==> config.mk <==
export PLATFORM = asap7
export DESIGN_NAME = hazard_unit_flat
export DESIGN_NICKNAME = d
export VERILOG_FILES = /design/src/rtl/hazard_pkg.sv /design/src/rtl/hazard_unit_if.sv /design/src/rtl/sat_counter16.sv /design/src/rtl/hazard_unit.sv /design/src/flat_wrapper.sv
export SDC_FILE = /design/constraint.sdc
export NUM_CORES = 1
export LEC_CHECK = 0
export BUFFER_PORTS_ARGS = -buffer_cell BUFx4_ASAP7_75t_R
export CORE_MARGIN = 1.5
export CORE_UTILIZATION = 60
export CORNER = TC
export CTS_BUF_LIST = BUFx2_ASAP7_75t_R
export DETAILED_ROUTE_END_ITERATION = 6
export PLACE_DENSITY_LB_ADDON = 0.1
export SKIP_CTS_REPAIR_TIMING = 1
export SLEW_MARGIN = 10
export SYNTH_ARGS = -nofsm -noshare
export SYNTH_HDL_FRONTEND = slang
export SYNTH_SLANG_ARGS = --single-unit
==> constraint.sdc <==
# times in ps, capacitances in fF
create_clock -name CLK -period 1050 [get_ports CLK]
set_input_delay 210 -clock CLK [delete_from_list [all_inputs] [get_ports CLK]]
set_output_delay 210 -clock CLK [all_outputs]
set_load 1 [all_outputs]
==> src/rtl/hazard_pkg.sv <==
// Shared types and constants for the pipeline hazard unit.
package hazard_pkg;

  typedef logic [3:0] reg_idx_t;

  localparam reg_idx_t NO_REG = 4'hF;

  typedef enum logic {
    RUN    = 1'b0,
    FREEZE = 1'b1
  } state_e;

  // True when the ID instruction reads a register the load in EX has not produced yet.
  function automatic logic load_use_hit(
    input logic     ex_mem_read,
    input logic     ex_reg_write,
    input reg_idx_t ex_rd,
    input logic     uses_rx,
    input reg_idx_t rx,
    input logic     uses_ry,
    input reg_idx_t ry
  );
    return ex_mem_read && ex_reg_write && (ex_rd != NO_REG) &&
           ((uses_rx && (rx == ex_rd)) || (uses_ry && (ry == ex_rd)));
  endfunction

endpackage

==> src/rtl/hazard_unit_if.sv <==
// Pipeline-side signal bundle of the hazard unit; master is the pipeline, slave the hazard unit.
interface hazard_unit_if;
  import hazard_pkg::*;

  reg_idx_t    idRx;
  reg_idx_t    idRy;
  logic        idUsesRx;
  logic        idUsesRy;
  reg_idx_t    exRd;
  logic        exRegWrite;
  logic        exMemRead;
  logic        exBranchTaken;
  logic        memRamAccess;
  logic        counterClear;

  logic        pcWrite;
  logic        ifIdWrite;
  logic        idExWrite;
  logic        exMemWrite;
  logic        ifIdFlush;
  logic        idExFlush;
  logic [15:0] stallCount;
  logic [15:0] flushCount;

  modport master (
    output idRx, idRy, idUsesRx, idUsesRy, exRd, exRegWrite, exMemRead,
           exBranchTaken, memRamAccess, counterClear,
    input  pcWrite, ifIdWrite, idExWrite, exMemWrite, ifIdFlush, idExFlush,
           stallCount, flushCount
  );

  modport slave (
    input  idRx, idRy, idUsesRx, idUsesRy, exRd, exRegWrite, exMemRead,
           exBranchTaken, memRamAccess, counterClear,
    output pcWrite, ifIdWrite, idExWrite, exMemWrite, ifIdFlush, idExFlush,
           stallCount, flushCount
  );

endinterface

==> src/rtl/sat_counter16.sv <==
// 16-bit event counter with synchronous clear (dominant) and saturation at all-ones.
module sat_counter16 (
  input  logic        clk,
  input  logic        rst_n,
  input  logic        clr,
  input  logic        inc,
  output logic [15:0] count
);

  logic [15:0] count_q;
  logic [15:0] count_d;

  always_comb begin
    count_d = count_q;
    if (clr) begin
      count_d = '0;
    end else if (inc && (count_q != 16'hFFFF)) begin
      count_d = count_q + 16'd1;
    end
  end

  always_ff @(posedge clk or negedge rst_n) begin
    if (!rst_n) begin
      count_q <= '0;
    end else begin
      count_q <= count_d;
    end
  end

  assign count = count_q;

endmodule

==> src/rtl/hazard_unit.sv <==
// Stall/flush/freeze control for a pipeline whose data RAM is shared with instruction fetch.
module hazard_unit
  import hazard_pkg::*;
#(
  parameter int unsigned MEM_WAIT = 2
) (
  input logic          CLK,
  input logic          RST,
  hazard_unit_if.slave hz
);

  state_e     state_q;
  state_e     state_d;
  logic [3:0] wait_q;
  logic [3:0] wait_d;

  logic pc_write;
  logic if_id_write;
  logic id_ex_write;
  logic ex_mem_write;
  logic if_id_flush;
  logic id_ex_flush;
  logic branch_flush;
  logic load_use;

  assign load_use = load_use_hit(hz.exMemRead, hz.exRegWrite, hz.exRd,
                                 hz.idUsesRx, hz.idRx, hz.idUsesRy, hz.idRy);

  always_comb begin
    state_d      = state_q;
    wait_d       = wait_q;
    pc_write     = 1'b1;
    if_id_write  = 1'b1;
    id_ex_write  = 1'b1;
    ex_mem_write = 1'b1;
    if_id_flush  = 1'b0;
    id_ex_flush  = 1'b0;
    branch_flush = 1'b0;

    case (state_q)
      RUN: begin
        if (hz.memRamAccess) begin
          pc_write     = 1'b0;
          if_id_write  = 1'b0;
          id_ex_write  = 1'b0;
          ex_mem_write = 1'b0;
          // The entry cycle is itself the first freeze cycle; a one-cycle wait never leaves RUN.
          if (MEM_WAIT > 1) begin
            state_d = FREEZE;
            wait_d  = 4'(MEM_WAIT - 1);
          end
        end else if (hz.exBranchTaken) begin
          if_id_flush  = 1'b1;
          id_ex_flush  = 1'b1;
          branch_flush = 1'b1;
        end else if (load_use) begin
          pc_write    = 1'b0;
          if_id_write = 1'b0;
          id_ex_flush = 1'b1;
        end
      end

      FREEZE: begin
        pc_write     = 1'b0;
        if_id_write  = 1'b0;
        id_ex_write  = 1'b0;
        ex_mem_write = 1'b0;
        if (wait_q <= 4'd1) begin
          state_d = RUN;
          wait_d  = '0;
        end else begin
          wait_d = wait_q - 4'd1;
        end
      end

      default: begin
        state_d = RUN;
        wait_d  = '0;
      end
    endcase
  end

  always_ff @(posedge CLK or negedge RST) begin
    if (!RST) begin
      state_q <= RUN;
      wait_q  <= '0;
    end else begin
      state_q <= state_d;
      wait_q  <= wait_d;
    end
  end

  assign hz.pcWrite    = pc_write;
  assign hz.ifIdWrite  = if_id_write;
  assign hz.idExWrite  = id_ex_write;
  assign hz.exMemWrite = ex_mem_write;
  assign hz.ifIdFlush  = if_id_flush;
  assign hz.idExFlush  = id_ex_flush;

  sat_counter16 u_stall_cnt (
    .clk   (CLK),
    .rst_n (RST),
    .clr   (hz.counterClear),
    .inc   (!pc_write),
    .count (hz.stallCount)
  );

  sat_counter16 u_flush_cnt (
    .clk   (CLK),
    .rst_n (RST),
    .clr   (hz.counterClear),
    .inc   (branch_flush),
    .count (hz.flushCount)
  );

endmodule

==> src/flat_wrapper.sv <==
// flat-port wrapper written by rule: the top's interface ports become plain ports
module hazard_unit_flat import hazard_pkg::*;
#(
  parameter int unsigned MEM_WAIT = 2
)
  (CLK, RST, hz_idRx, hz_idRy, hz_idUsesRx, hz_idUsesRy, hz_exRd, hz_exRegWrite, hz_exMemRead, hz_exBranchTaken, hz_memRamAccess, hz_counterClear, hz_pcWrite, hz_ifIdWrite, hz_idExWrite, hz_exMemWrite, hz_ifIdFlush, hz_idExFlush, hz_stallCount, hz_flushCount);
  hazard_unit_if hz_i ();
  input logic CLK;
  input logic RST;
  input wire logic [$bits(hz_i.idRx)-1:0] hz_idRx;
  input wire logic [$bits(hz_i.idRy)-1:0] hz_idRy;
  input wire logic [$bits(hz_i.idUsesRx)-1:0] hz_idUsesRx;
  input wire logic [$bits(hz_i.idUsesRy)-1:0] hz_idUsesRy;
  input wire logic [$bits(hz_i.exRd)-1:0] hz_exRd;
  input wire logic [$bits(hz_i.exRegWrite)-1:0] hz_exRegWrite;
  input wire logic [$bits(hz_i.exMemRead)-1:0] hz_exMemRead;
  input wire logic [$bits(hz_i.exBranchTaken)-1:0] hz_exBranchTaken;
  input wire logic [$bits(hz_i.memRamAccess)-1:0] hz_memRamAccess;
  input wire logic [$bits(hz_i.counterClear)-1:0] hz_counterClear;
  output wire logic [$bits(hz_i.pcWrite)-1:0] hz_pcWrite;
  output wire logic [$bits(hz_i.ifIdWrite)-1:0] hz_ifIdWrite;
  output wire logic [$bits(hz_i.idExWrite)-1:0] hz_idExWrite;
  output wire logic [$bits(hz_i.exMemWrite)-1:0] hz_exMemWrite;
  output wire logic [$bits(hz_i.ifIdFlush)-1:0] hz_ifIdFlush;
  output wire logic [$bits(hz_i.idExFlush)-1:0] hz_idExFlush;
  output wire logic [$bits(hz_i.stallCount)-1:0] hz_stallCount;
  output wire logic [$bits(hz_i.flushCount)-1:0] hz_flushCount;
  assign hz_i.idRx = hz_idRx;
  assign hz_i.idRy = hz_idRy;
  assign hz_i.idUsesRx = hz_idUsesRx;
  assign hz_i.idUsesRy = hz_idUsesRy;
  assign hz_i.exRd = hz_exRd;
  assign hz_i.exRegWrite = hz_exRegWrite;
  assign hz_i.exMemRead = hz_exMemRead;
  assign hz_i.exBranchTaken = hz_exBranchTaken;
  assign hz_i.memRamAccess = hz_memRamAccess;
  assign hz_i.counterClear = hz_counterClear;
  assign hz_pcWrite = hz_i.pcWrite;
  assign hz_ifIdWrite = hz_i.ifIdWrite;
  assign hz_idExWrite = hz_i.idExWrite;
  assign hz_exMemWrite = hz_i.exMemWrite;
  assign hz_ifIdFlush = hz_i.ifIdFlush;
  assign hz_idExFlush = hz_i.idExFlush;
  assign hz_stallCount = hz_i.stallCount;
  assign hz_flushCount = hz_i.flushCount;
  hazard_unit #(.MEM_WAIT(MEM_WAIT)) u_core (.CLK(CLK), .RST(RST), .hz(hz_i));
endmodule
==> results of run 1 <==
-- metal layers --
metal	GRT usage [%]	up-vias
M1	-	910
M4	2.75	39
M7	0	-
M3	14.6	134
M2	14.3	1272
M6	0	0
M5	2.19	0
-- Yosys cell counts --
library cell / count
NOR3x1: 3
AO21x1: 7
NAND2x1: 13
AOI211x1: 1
OR2x2: 10
BUFx2: 9
DFFASRHQNx1: 37
XNOR2x2: 14
OA222x2: 1
NOR2x1: 9
OA211x2: 11
BUFx6f: 1
OR5x1: 3
OAI21x1: 7
OR3x1: 13
AND3x1: 15
TIEHIx1: 1
OR4x1: 7
NAND3x1: 1
AOI21x1: 4
AND2x2: 9
AOI22x1: 1
OA21x2: 10
INVx1: 45
AND4x1: 3
-- how the worst max path moves through the flow --
stage | slack, ps | start | endpoint | cells past startpoint
global route | 432 | hz_exRd[2] | hz_ifIdWrite | 7
global placement | 442 | hz_exRd[3] | hz_ifIdWrite | 7
floorplan | 478 | hz_exRd[3] | hz_pcWrite | 6
detailed placement | 437 | hz_exRd[2] | hz_pcWrite | 7
CTS | 437 | hz_exRd[2] | hz_pcWrite | 7
finish | 437 | hz_exRd[2] | hz_pcWrite | 7
-- area by class of cell --
class / count / area (µm²)
inverters: 45 / 1.97
clock buffers: 5 / 0.365
multi-input cells: 142 / 15.0
fillers: 270 / 10.3
flip-flops and latches: 37 / 14.0
well taps: 52 / 1.52
clock inverters: 1 / 0.0583
repair buffers: 58 / 5.92
tie cells: 37 / 1.62
-- cells by family after synthesis --
logic type,share of synthesized area (%)
other,0.137
AND/OR/NAND/NOR,25.3
buffers and inverters,8.70
XOR/XNOR,7.05
flip-flops,44.1
AO/OA/AOI/OAI,14.8
-- registers in the layout, summed over array words and instances (netlist names) --
name	count
u_core.u_stall_cnt.count	16
u_core.u_flush_cnt.count	16
u_core.wait_q	4
u_core.state_q	1
-- metrics by stage --
| stage | hold WS, ps | util (%) | std cells | worst slack [ps] |
|---|---|---|---|---|
| 3_3_place_gp | 61.3 | 78.8 | 371 | 442 |
| 4_1_cts | 60.5 | 79.6 | 377 | 437 |
| 5_1_grt | 62.1 | 79.6 | 377 | 432 |
| 3_5_place_dp | 61.9 | 78.8 | 371 | 437 |
| 6_report | 61.1 | 79.6 | 377 | 437 |
| 2_1_floorplan | 59.2 | - | 271 | 478 |
-- worst max-delay path: stages --
cell and delay (ps):
BUFx4 24, XNOR2x2 30, AND3x1 25, AND4x1 37
NOR2x1 19, OA21x2 30, BUFx4 28
-- power groups by stage --
stage | Clock (mW) | Combinational [mW] | Sequential [mW]
3_3_place_gp | 0 | 0.0315 | 0.0373
3_5_place_dp | 0 | 0.0320 | 0.0374
6_report | 0.0183 | 0.0321 | 0.0365
5_1_grt | 0.0194 | 0.0336 | 0.0369
2_1_floorplan | 0 | 0.0266 | 0.0341
4_1_cts | 0.0184 | 0.0321 | 0.0365
==> impl_metrics.json, run 1 <==
{
  "hold_class": "flop to flop",
  "global_route.usage.total_pct": 6.97,
  "first_pass_iters": 4,
  "path_max_fanout": 4,
  "dieArea_um2": 106,
  "yosysUniqueCellTypes": 25,
  "syn_area_per_cell_um2": 0.135,
  "rr_worst_depth": 7,
  "stdcell_area_um2": 40.5,
  "mostFrequentLayoutCells": "58 x BUFx4, 45 x INVx1, 37 x DFFASRHQNx1, 37 x TIEHIx1, 15 x AND3x1",
  "crit-reg2reg-launch": "u_core.u_stall_cnt.count[2]",
  "hold_violations": 0,
  "synth_top_area_share_pct": 44.1,
  "clock_latency_ps": 53,
  "ys.warnings.count": 1,
  "port_buffers": 58,
  "setup_tns_ps": 0,
  "core_um2": 50.8,
  "cp.required_ps": 840,
  "rsz0062_at_grt": "false",
  "setup_viol": 0,
  "wl_m2_um": 215,
  "cts_tree": "built",
  "swShare_pct": 39.3,
  "worstSetupPathType": "input port to output pin",
  "drt_iter0_drc": 48,
  "antenna_cells": 0,
  "start_util_pct": 62.7,
  "drv_slew": 0,
  "grt_pass1_vias": 2176,
  "die_h_um": 10.3,
  "p_int_mw": 0.0527,
  "wl_m3_um": 323,
  "skew_ps": 5.13,
  "yosys-top-cells-area": "DFFASRHQNx1 44%, XNOR2x2 7.1%, INVx1 6.2%",
  "grt_max_degree": 38,
  "worstHoldStart": "u_core.u_flush_cnt.count[15]",
  "maxCapViolations": 0,
  "worstPathArrival_ps": 403,
  "tightest_slew_ps": 163,
  "gp_congestion": 0.551,
  "nets": 347,
  "critPathLaunchType": "input port",
  "synthCells": 235,
  "cts_sinks": 37,
  "cts_root_buf": "BUFx2",
  "ios": 59,
  "p_switching_mw": 0.0342,
  "synth.yosys.seq_area_share_pct": 44.1,
  "hpwl_um": 487,
  "highest_layer": "M5",
  "ir_drop_v": 0.000597,
  "placed_area_um2": 40.0,
  "routed_wl_um": 616,
  "synth_top_area_cell": "DFFASRHQNx1",
  "cts.path.max_buffers": 2,
  "power_frac_clock_pct": 21.1,
  "core.rowCount": 26,
  "cp-end-kind": "output pin",
  "overflow": 0,
  "ant_nets": 0,
  "drc": 0,
  "min_period_over_period_pct": 58.4,
  "min_period_ps": 613,
  "cts_max_level": 2,
  "synth-seq-cells": 37,
  "fmax_ghz": 1.63,
  "syn2layout_area_growth_pct": 27.1,
  "power_density_nw_per_um2": 2150,
  "status": "finished, final reports clean",
  "p_leak_nw": 33.5,
  "routedWlPerCell_um": 1.63,
  "wl_m4_um": 54,
  "drive_gt1_share_pct": 36.6,
  "r2r-end": "u_core.u_stall_cnt.count[0]",
  "vias_per_cell": 6.25,
  "via_count": 2355,
  "fin_total_pwr_mw": 0.0869,
  "p_seq_share_pct": 42.0,
  "r2r_slack_ps": 676,
  "grt_first_pass_wirelength_um": 992,
  "cts_made_buffers": 5,
  "die_w_um": 10.3,
  "holdPathEnd": "u_core.u_flush_cnt.count[15]",
  "synth_area_um2": 31.8,
  "p_comb_share_pct": 36.9,
  "relSlewSlack_pct": 49.1,
  "whs_path_depth": 1,
  "layout_commonest_cell": "BUFx4",
  "path_clk_slew_ps": 34
}
Power figures use the tool's default switching activity.
==> run 2: changes to the inputs <==
- CORE_UTILIZATION: 60 -> 56
- clock period: 1050 -> 630 ps (I/O delays scaled with it)
==> impl_metrics.json, run 2 (synthesis results as in run 1) <==
{
  "core_um2": 54.7,
  "routedWlPerCell_um": 1.57,
  "overflow": 0,
  "gp_congestion": 0.547,
  "dieArea_um2": 111,
  "ant_nets": 0,
  "drc": 0,
  "relSlewSlack_pct": 48.6,
  "ios": 59,
  "hold_violations": 0,
  "setup_ws_ps": 189,
  "die_w_um": 10.5,
  "worstSetupPathType": "input port to output pin",
  "drive_gt1_share_pct": 37.0,
  "cts_sinks": 37,
  "setup_tns_ps": 0,
  "critPathMaxStageDelay_ps": 35,
  "critPathLaunchType": "input port",
  "place_ws_ps": 189,
  "syn2layout_area_growth_pct": 27.8,
  "status": "finished, final reports clean",
  "cp_slowest_cell": "AND4x1",
  "global_route.usage.total_pct": 6.93,
  "via_count": 2377,
  "grt_pass1_vias": 2261,
  "clock_latency_ps": 53,
  "grt_first_pass_wirelength_mm": 1.00,
  "skew_ps": 5.14,
  "mostFrequentLayoutCells": "58 x BUFx4, 45 x INVx1, 37 x DFFASRHQNx1, 37 x TIEHIx1, 15 x AND3x1",
  "nets": 347,
  "path_clk_slew_ps": 33,
  "use_m2_pct": 13.6,
  "setup_viol": 0,
  "gr-usage-m3_pct": 13.7,
  "cp.required_ps": 504,
  "die_h_um": 10.5,
  "layout_commonest_cell": "BUFx4",
  "antenna_cells": 0,
  "core.rowCount": 27,
  "hpwl_um": 476,
  "min_period_ps": 441,
  "ir_drop_v": 0.000879,
  "maxCapViolations": 0,
  "cts.path.max_buffers": 2,
  "path_common_cell": "BUFx4",
  "power_density_nw_per_um2": 3630,
  "drt_iter0_drc": 49,
  "min_period_over_period_pct": 70.1,
  "top_usage_layer": "M3",
  "worstPathArrival_ps": 315,
  "crit_chain": "BUFx4 -> XNOR2x2 -> AND3x1 -> AND4x1 -> NOR2x1 -> OA21x2 -> BUFx4",
  "holdWs_ps": 61.0,
  "crit_buf_inv": 2,
  "tightest_slew_ps": 165,
  "cts_made_buffers": 5,
  "p_leak_nw": 33.6,
  "cts_root_buf": "BUFx2",
  "fmax_ghz": 2.27,
  "vias_per_cell": 6.24,
  "path_delay_family": "simple AND/OR/NAND/NOR gates",
  "routed_wl_um": 600,
  "path_max_fanout": 4,
  "grt_max_degree": 38,
  "cts_max_level": 2,
  "grt_util_m4_pct": 3.19,
  "drv_slew": 0,
  "cp-end-kind": "output pin",
  "rsz0062_at_grt": "false",
  "start_util_pct": 58.2,
  "port_buffers": 58,
  "first_pass_iters": 2,
  "hold_class": "flop to flop",
  "cts_tree": "built"
}
[run 2: cell types whose count changed in the layout (fill, tap and decap cells not counted)]
| cell | previous run | this run |
|---|---|---|
| BUFx2 | 5 | 6 |
| INVx3 | 0 | 1 |
[run 2: metal layers]
metal / wire length, µm / up-vias
M1: - / 912
M2: 209 / 1282
M3: 295 / 143
M4: 54 / 40
M5: 40 / 0
M6: 0 / 0
M7: 0 / -
[run 2: area by class of cell]
cell class	count	area (µm²)
fill	321	14.1
clock inverter	2	0.131
timing repair buffer	58	5.92
multi-input combinational	142	15.0
clock buffer	6	0.437
sequential	37	14.0
tie	37	1.62
tap	54	1.57
inverter	45	1.97
[run 2: metrics by stage]
step                      utilization (%)  power (mW)  area (µm²)  cells
after floorplan                         -       0.101        33.4    271
after CTS                            74.3       0.148        40.7    381
final                                74.3       0.147        40.7    381
after global placement               73.3       0.115        40.1    373
after detailed placement             73.3       0.115        40.1    373
after global routing                 74.3       0.153        40.7    381
[run 2: worst paths after layout]
kind,slack [ps],end,cells after the start,startpoint
worst min register to register,61,u_core.u_stall_cnt.count[15],1,u_core.u_stall_cnt.count[15]
max in group asynchronous,516,u_core.u_stall_cnt.count[11],1,RST
worst max register to register,254,u_core.u_stall_cnt.count[0],7,u_core.u_stall_cnt.count[2]
worst max-delay path,189,hz_pcWrite,7,hz_exRd[2]
min in group asynchronous,78,u_core.u_flush_cnt.count[3],1,RST
worst min-delay path,61,u_core.u_stall_cnt.count[15],1,u_core.u_stall_cnt.count[15]
[run 2: report_power, final]
part	internal, mW	switching [mW]
registers	0.0499	0.0107
logic	0.0292	0.0236
clock network	0.0107	0.0232
total	0.0899	0.0575
==> run 3: changes to the inputs <==
- clock period: 630 -> 410 ps (I/O delays scaled with it)
==> impl_metrics.json, run 3 (synthesis results as in run 1) <==
{
  "top_usage_layer": "M2",
  "min_period_ps": 373,
  "crit_chain": "OR4x1 -> OR3x1 -> OR4x1 -> OA211x2 -> OA211x2 -> XNOR2x2 -> AND2x2",
  "critPathLaunchType": "flop",
  "cp-end-kind": "flop",
  "syn2layout_area_growth_pct": 28.0,
  "layout_commonest_cell": "BUFx4",
  "n_fill_cell": 316,
  "skew_ps": 4.76,
  "path_max_fanout": 8,
  "min_period_over_period_pct": 91.0,
  "power_density_nw_per_um2": 5640,
  "critPathMaxStageDelay_ps": 75,
  "worstSetupPathType": "flop to flop",
  "p_leak_nw": 33.7,
  "grt_pass1_vias": 2236,
  "tightest_slew_ps": 161,
  "core_um2": 54.7,
  "status": "finished, final reports clean",
  "port_buffers": 58,
  "wl_m4_um": 57,
  "grt_max_degree": 38,
  "hold_violations": 0,
  "cp_slowest_cell": "DFFASRHQNx1",
  "setup_viol": 0,
  "cp.required_ps": 447,
  "via_count": 2384,
  "cts.path.max_buffers": 2,
  "setup_tns_ps": 0,
  "cts_made_buffers": 5,
  "maxCapViolations": 0,
  "ios": 59,
  "fmax_ghz": 2.68,
  "ant_nets": 0,
  "vias_per_cell": 6.24,
  "path_delay_family": "simple AND/OR/NAND/NOR gates",
  "routed_wl_um": 599,
  "clock_latency_ps": 53,
  "first_pass_iters": 4,
  "die_h_um": 10.5,
  "cts_max_level": 2,
  "ir_drop_v": 0.00144,
  "mostFrequentLayoutCells": "58 x BUFx4, 45 x INVx1, 37 x DFFASRHQNx1, 37 x TIEHIx1, 15 x AND3x1",
  "gp_congestion": 0.530,
  "hpwl_um": 474,
  "wl_m3_um": 291,
  "grt_util_m4_pct": 3.01,
  "drt_iter0_drc": 51,
  "drv_slew": 0,
  "crit_buf_inv": 0,
  "worstPathArrival_ps": 410,
  "relSlewSlack_pct": 49.8,
  "path_clk_slew_ps": 36,
  "die_w_um": 10.5,
  "drc": 0,
  "gr-usage-m3_pct": 13.3,
  "global_route.usage.total_pct": 6.80,
  "core.rowCount": 27,
  "grt_first_pass_wirelength_um": 988,
  "start_util_pct": 58.2,
  "nets": 348,
  "cts_sinks": 37,
  "drive_gt1_share_pct": 37.2,
  "fin_total_pwr_mw": 0.230,
  "dieArea_um2": 111,
  "use_m2_pct": 14.0,
  "wl_m2_um": 212,
  "cts_root_buf": "BUFx2",
  "cts_tree": "built",
  "hold_class": "input port to async pin",
  "rsz0062_at_grt": "false",
  "routedWlPerCell_um": 1.57,
  "overflow": 0,
  "antenna_cells": 0
}
[run 3: cell count changes in the layout (fill, tap and decap cells not counted)]
cell   before  now
BUFx3       0    1
[run 3: final timing paths]
check / cells past startpoint / to / from / slack, ps
max: 7 / u_core.u_stall_cnt.count[8] / u_core.u_stall_cnt.count[2] / 37
min: 1 / u_core.u_flush_cnt.count[3] / RST / 37
max reg2reg: 7 / u_core.u_stall_cnt.count[8] / u_core.u_stall_cnt.count[2] / 37
min reg2reg: 1 / u_core.u_flush_cnt.count[15] / u_core.u_flush_cnt.count[15] / 60
max in group asynchronous: 1 / u_core.u_stall_cnt.count[8] / RST / 345
min in group CLK: 2 / u_core.u_stall_cnt.count[15] / hz_counterClear / 46
[run 3: per-layer routing]
layer,up-vias,part of all wire (%)
M1,914,-
M2,1285,35
M3,140,49
M4,45,9.5
M5,0,6.0
M6,0,0
M7,-,0
[run 3: power by group]
| group | switching, mW | leakage (nW) | internal [mW] | total [mW] |
|---|---|---|---|---|
| registers | 0.0130 | 5.35 | 0.0767 | 0.0896 |
| logic | 0.0402 | 27.9 | 0.0467 | 0.0869 |
| clock network | 0.0368 | 0.537 | 0.0165 | 0.0533 |
[run 3: layout make-up]
cell class              instances  area, µm²  share of cell area (%)
clock inverters                 2      0.131                   0.322
clock buffers                   6      0.437                    1.07
multi-input cells             142       15.0                    36.8
tie cells                      37       1.62                    3.97
flip-flops and latches         37       14.0                    34.4
repair buffers                 59       6.01                    14.7
inverters                      45       1.97                    4.83
well taps                      54       1.57                    3.86
[run 3: metrics by stage]
step / hold WS, ps / area, µm² / utilization, % / cells / worst slack (ps)
detailed placement: 61.7 / 40.2 / 73.4 / 374 / 45.6
CTS: 37.5 / 40.8 / 74.5 / 382 / 38.6
finish: 36.9 / 40.8 / 74.5 / 382 / 37.0
floorplan: 59.2 / 33.4 / - / 271 / 57.8
global placement: 61.6 / 40.2 / 73.4 / 374 / 49.9
global route: 36.4 / 40.8 / 74.5 / 382 / 26.5
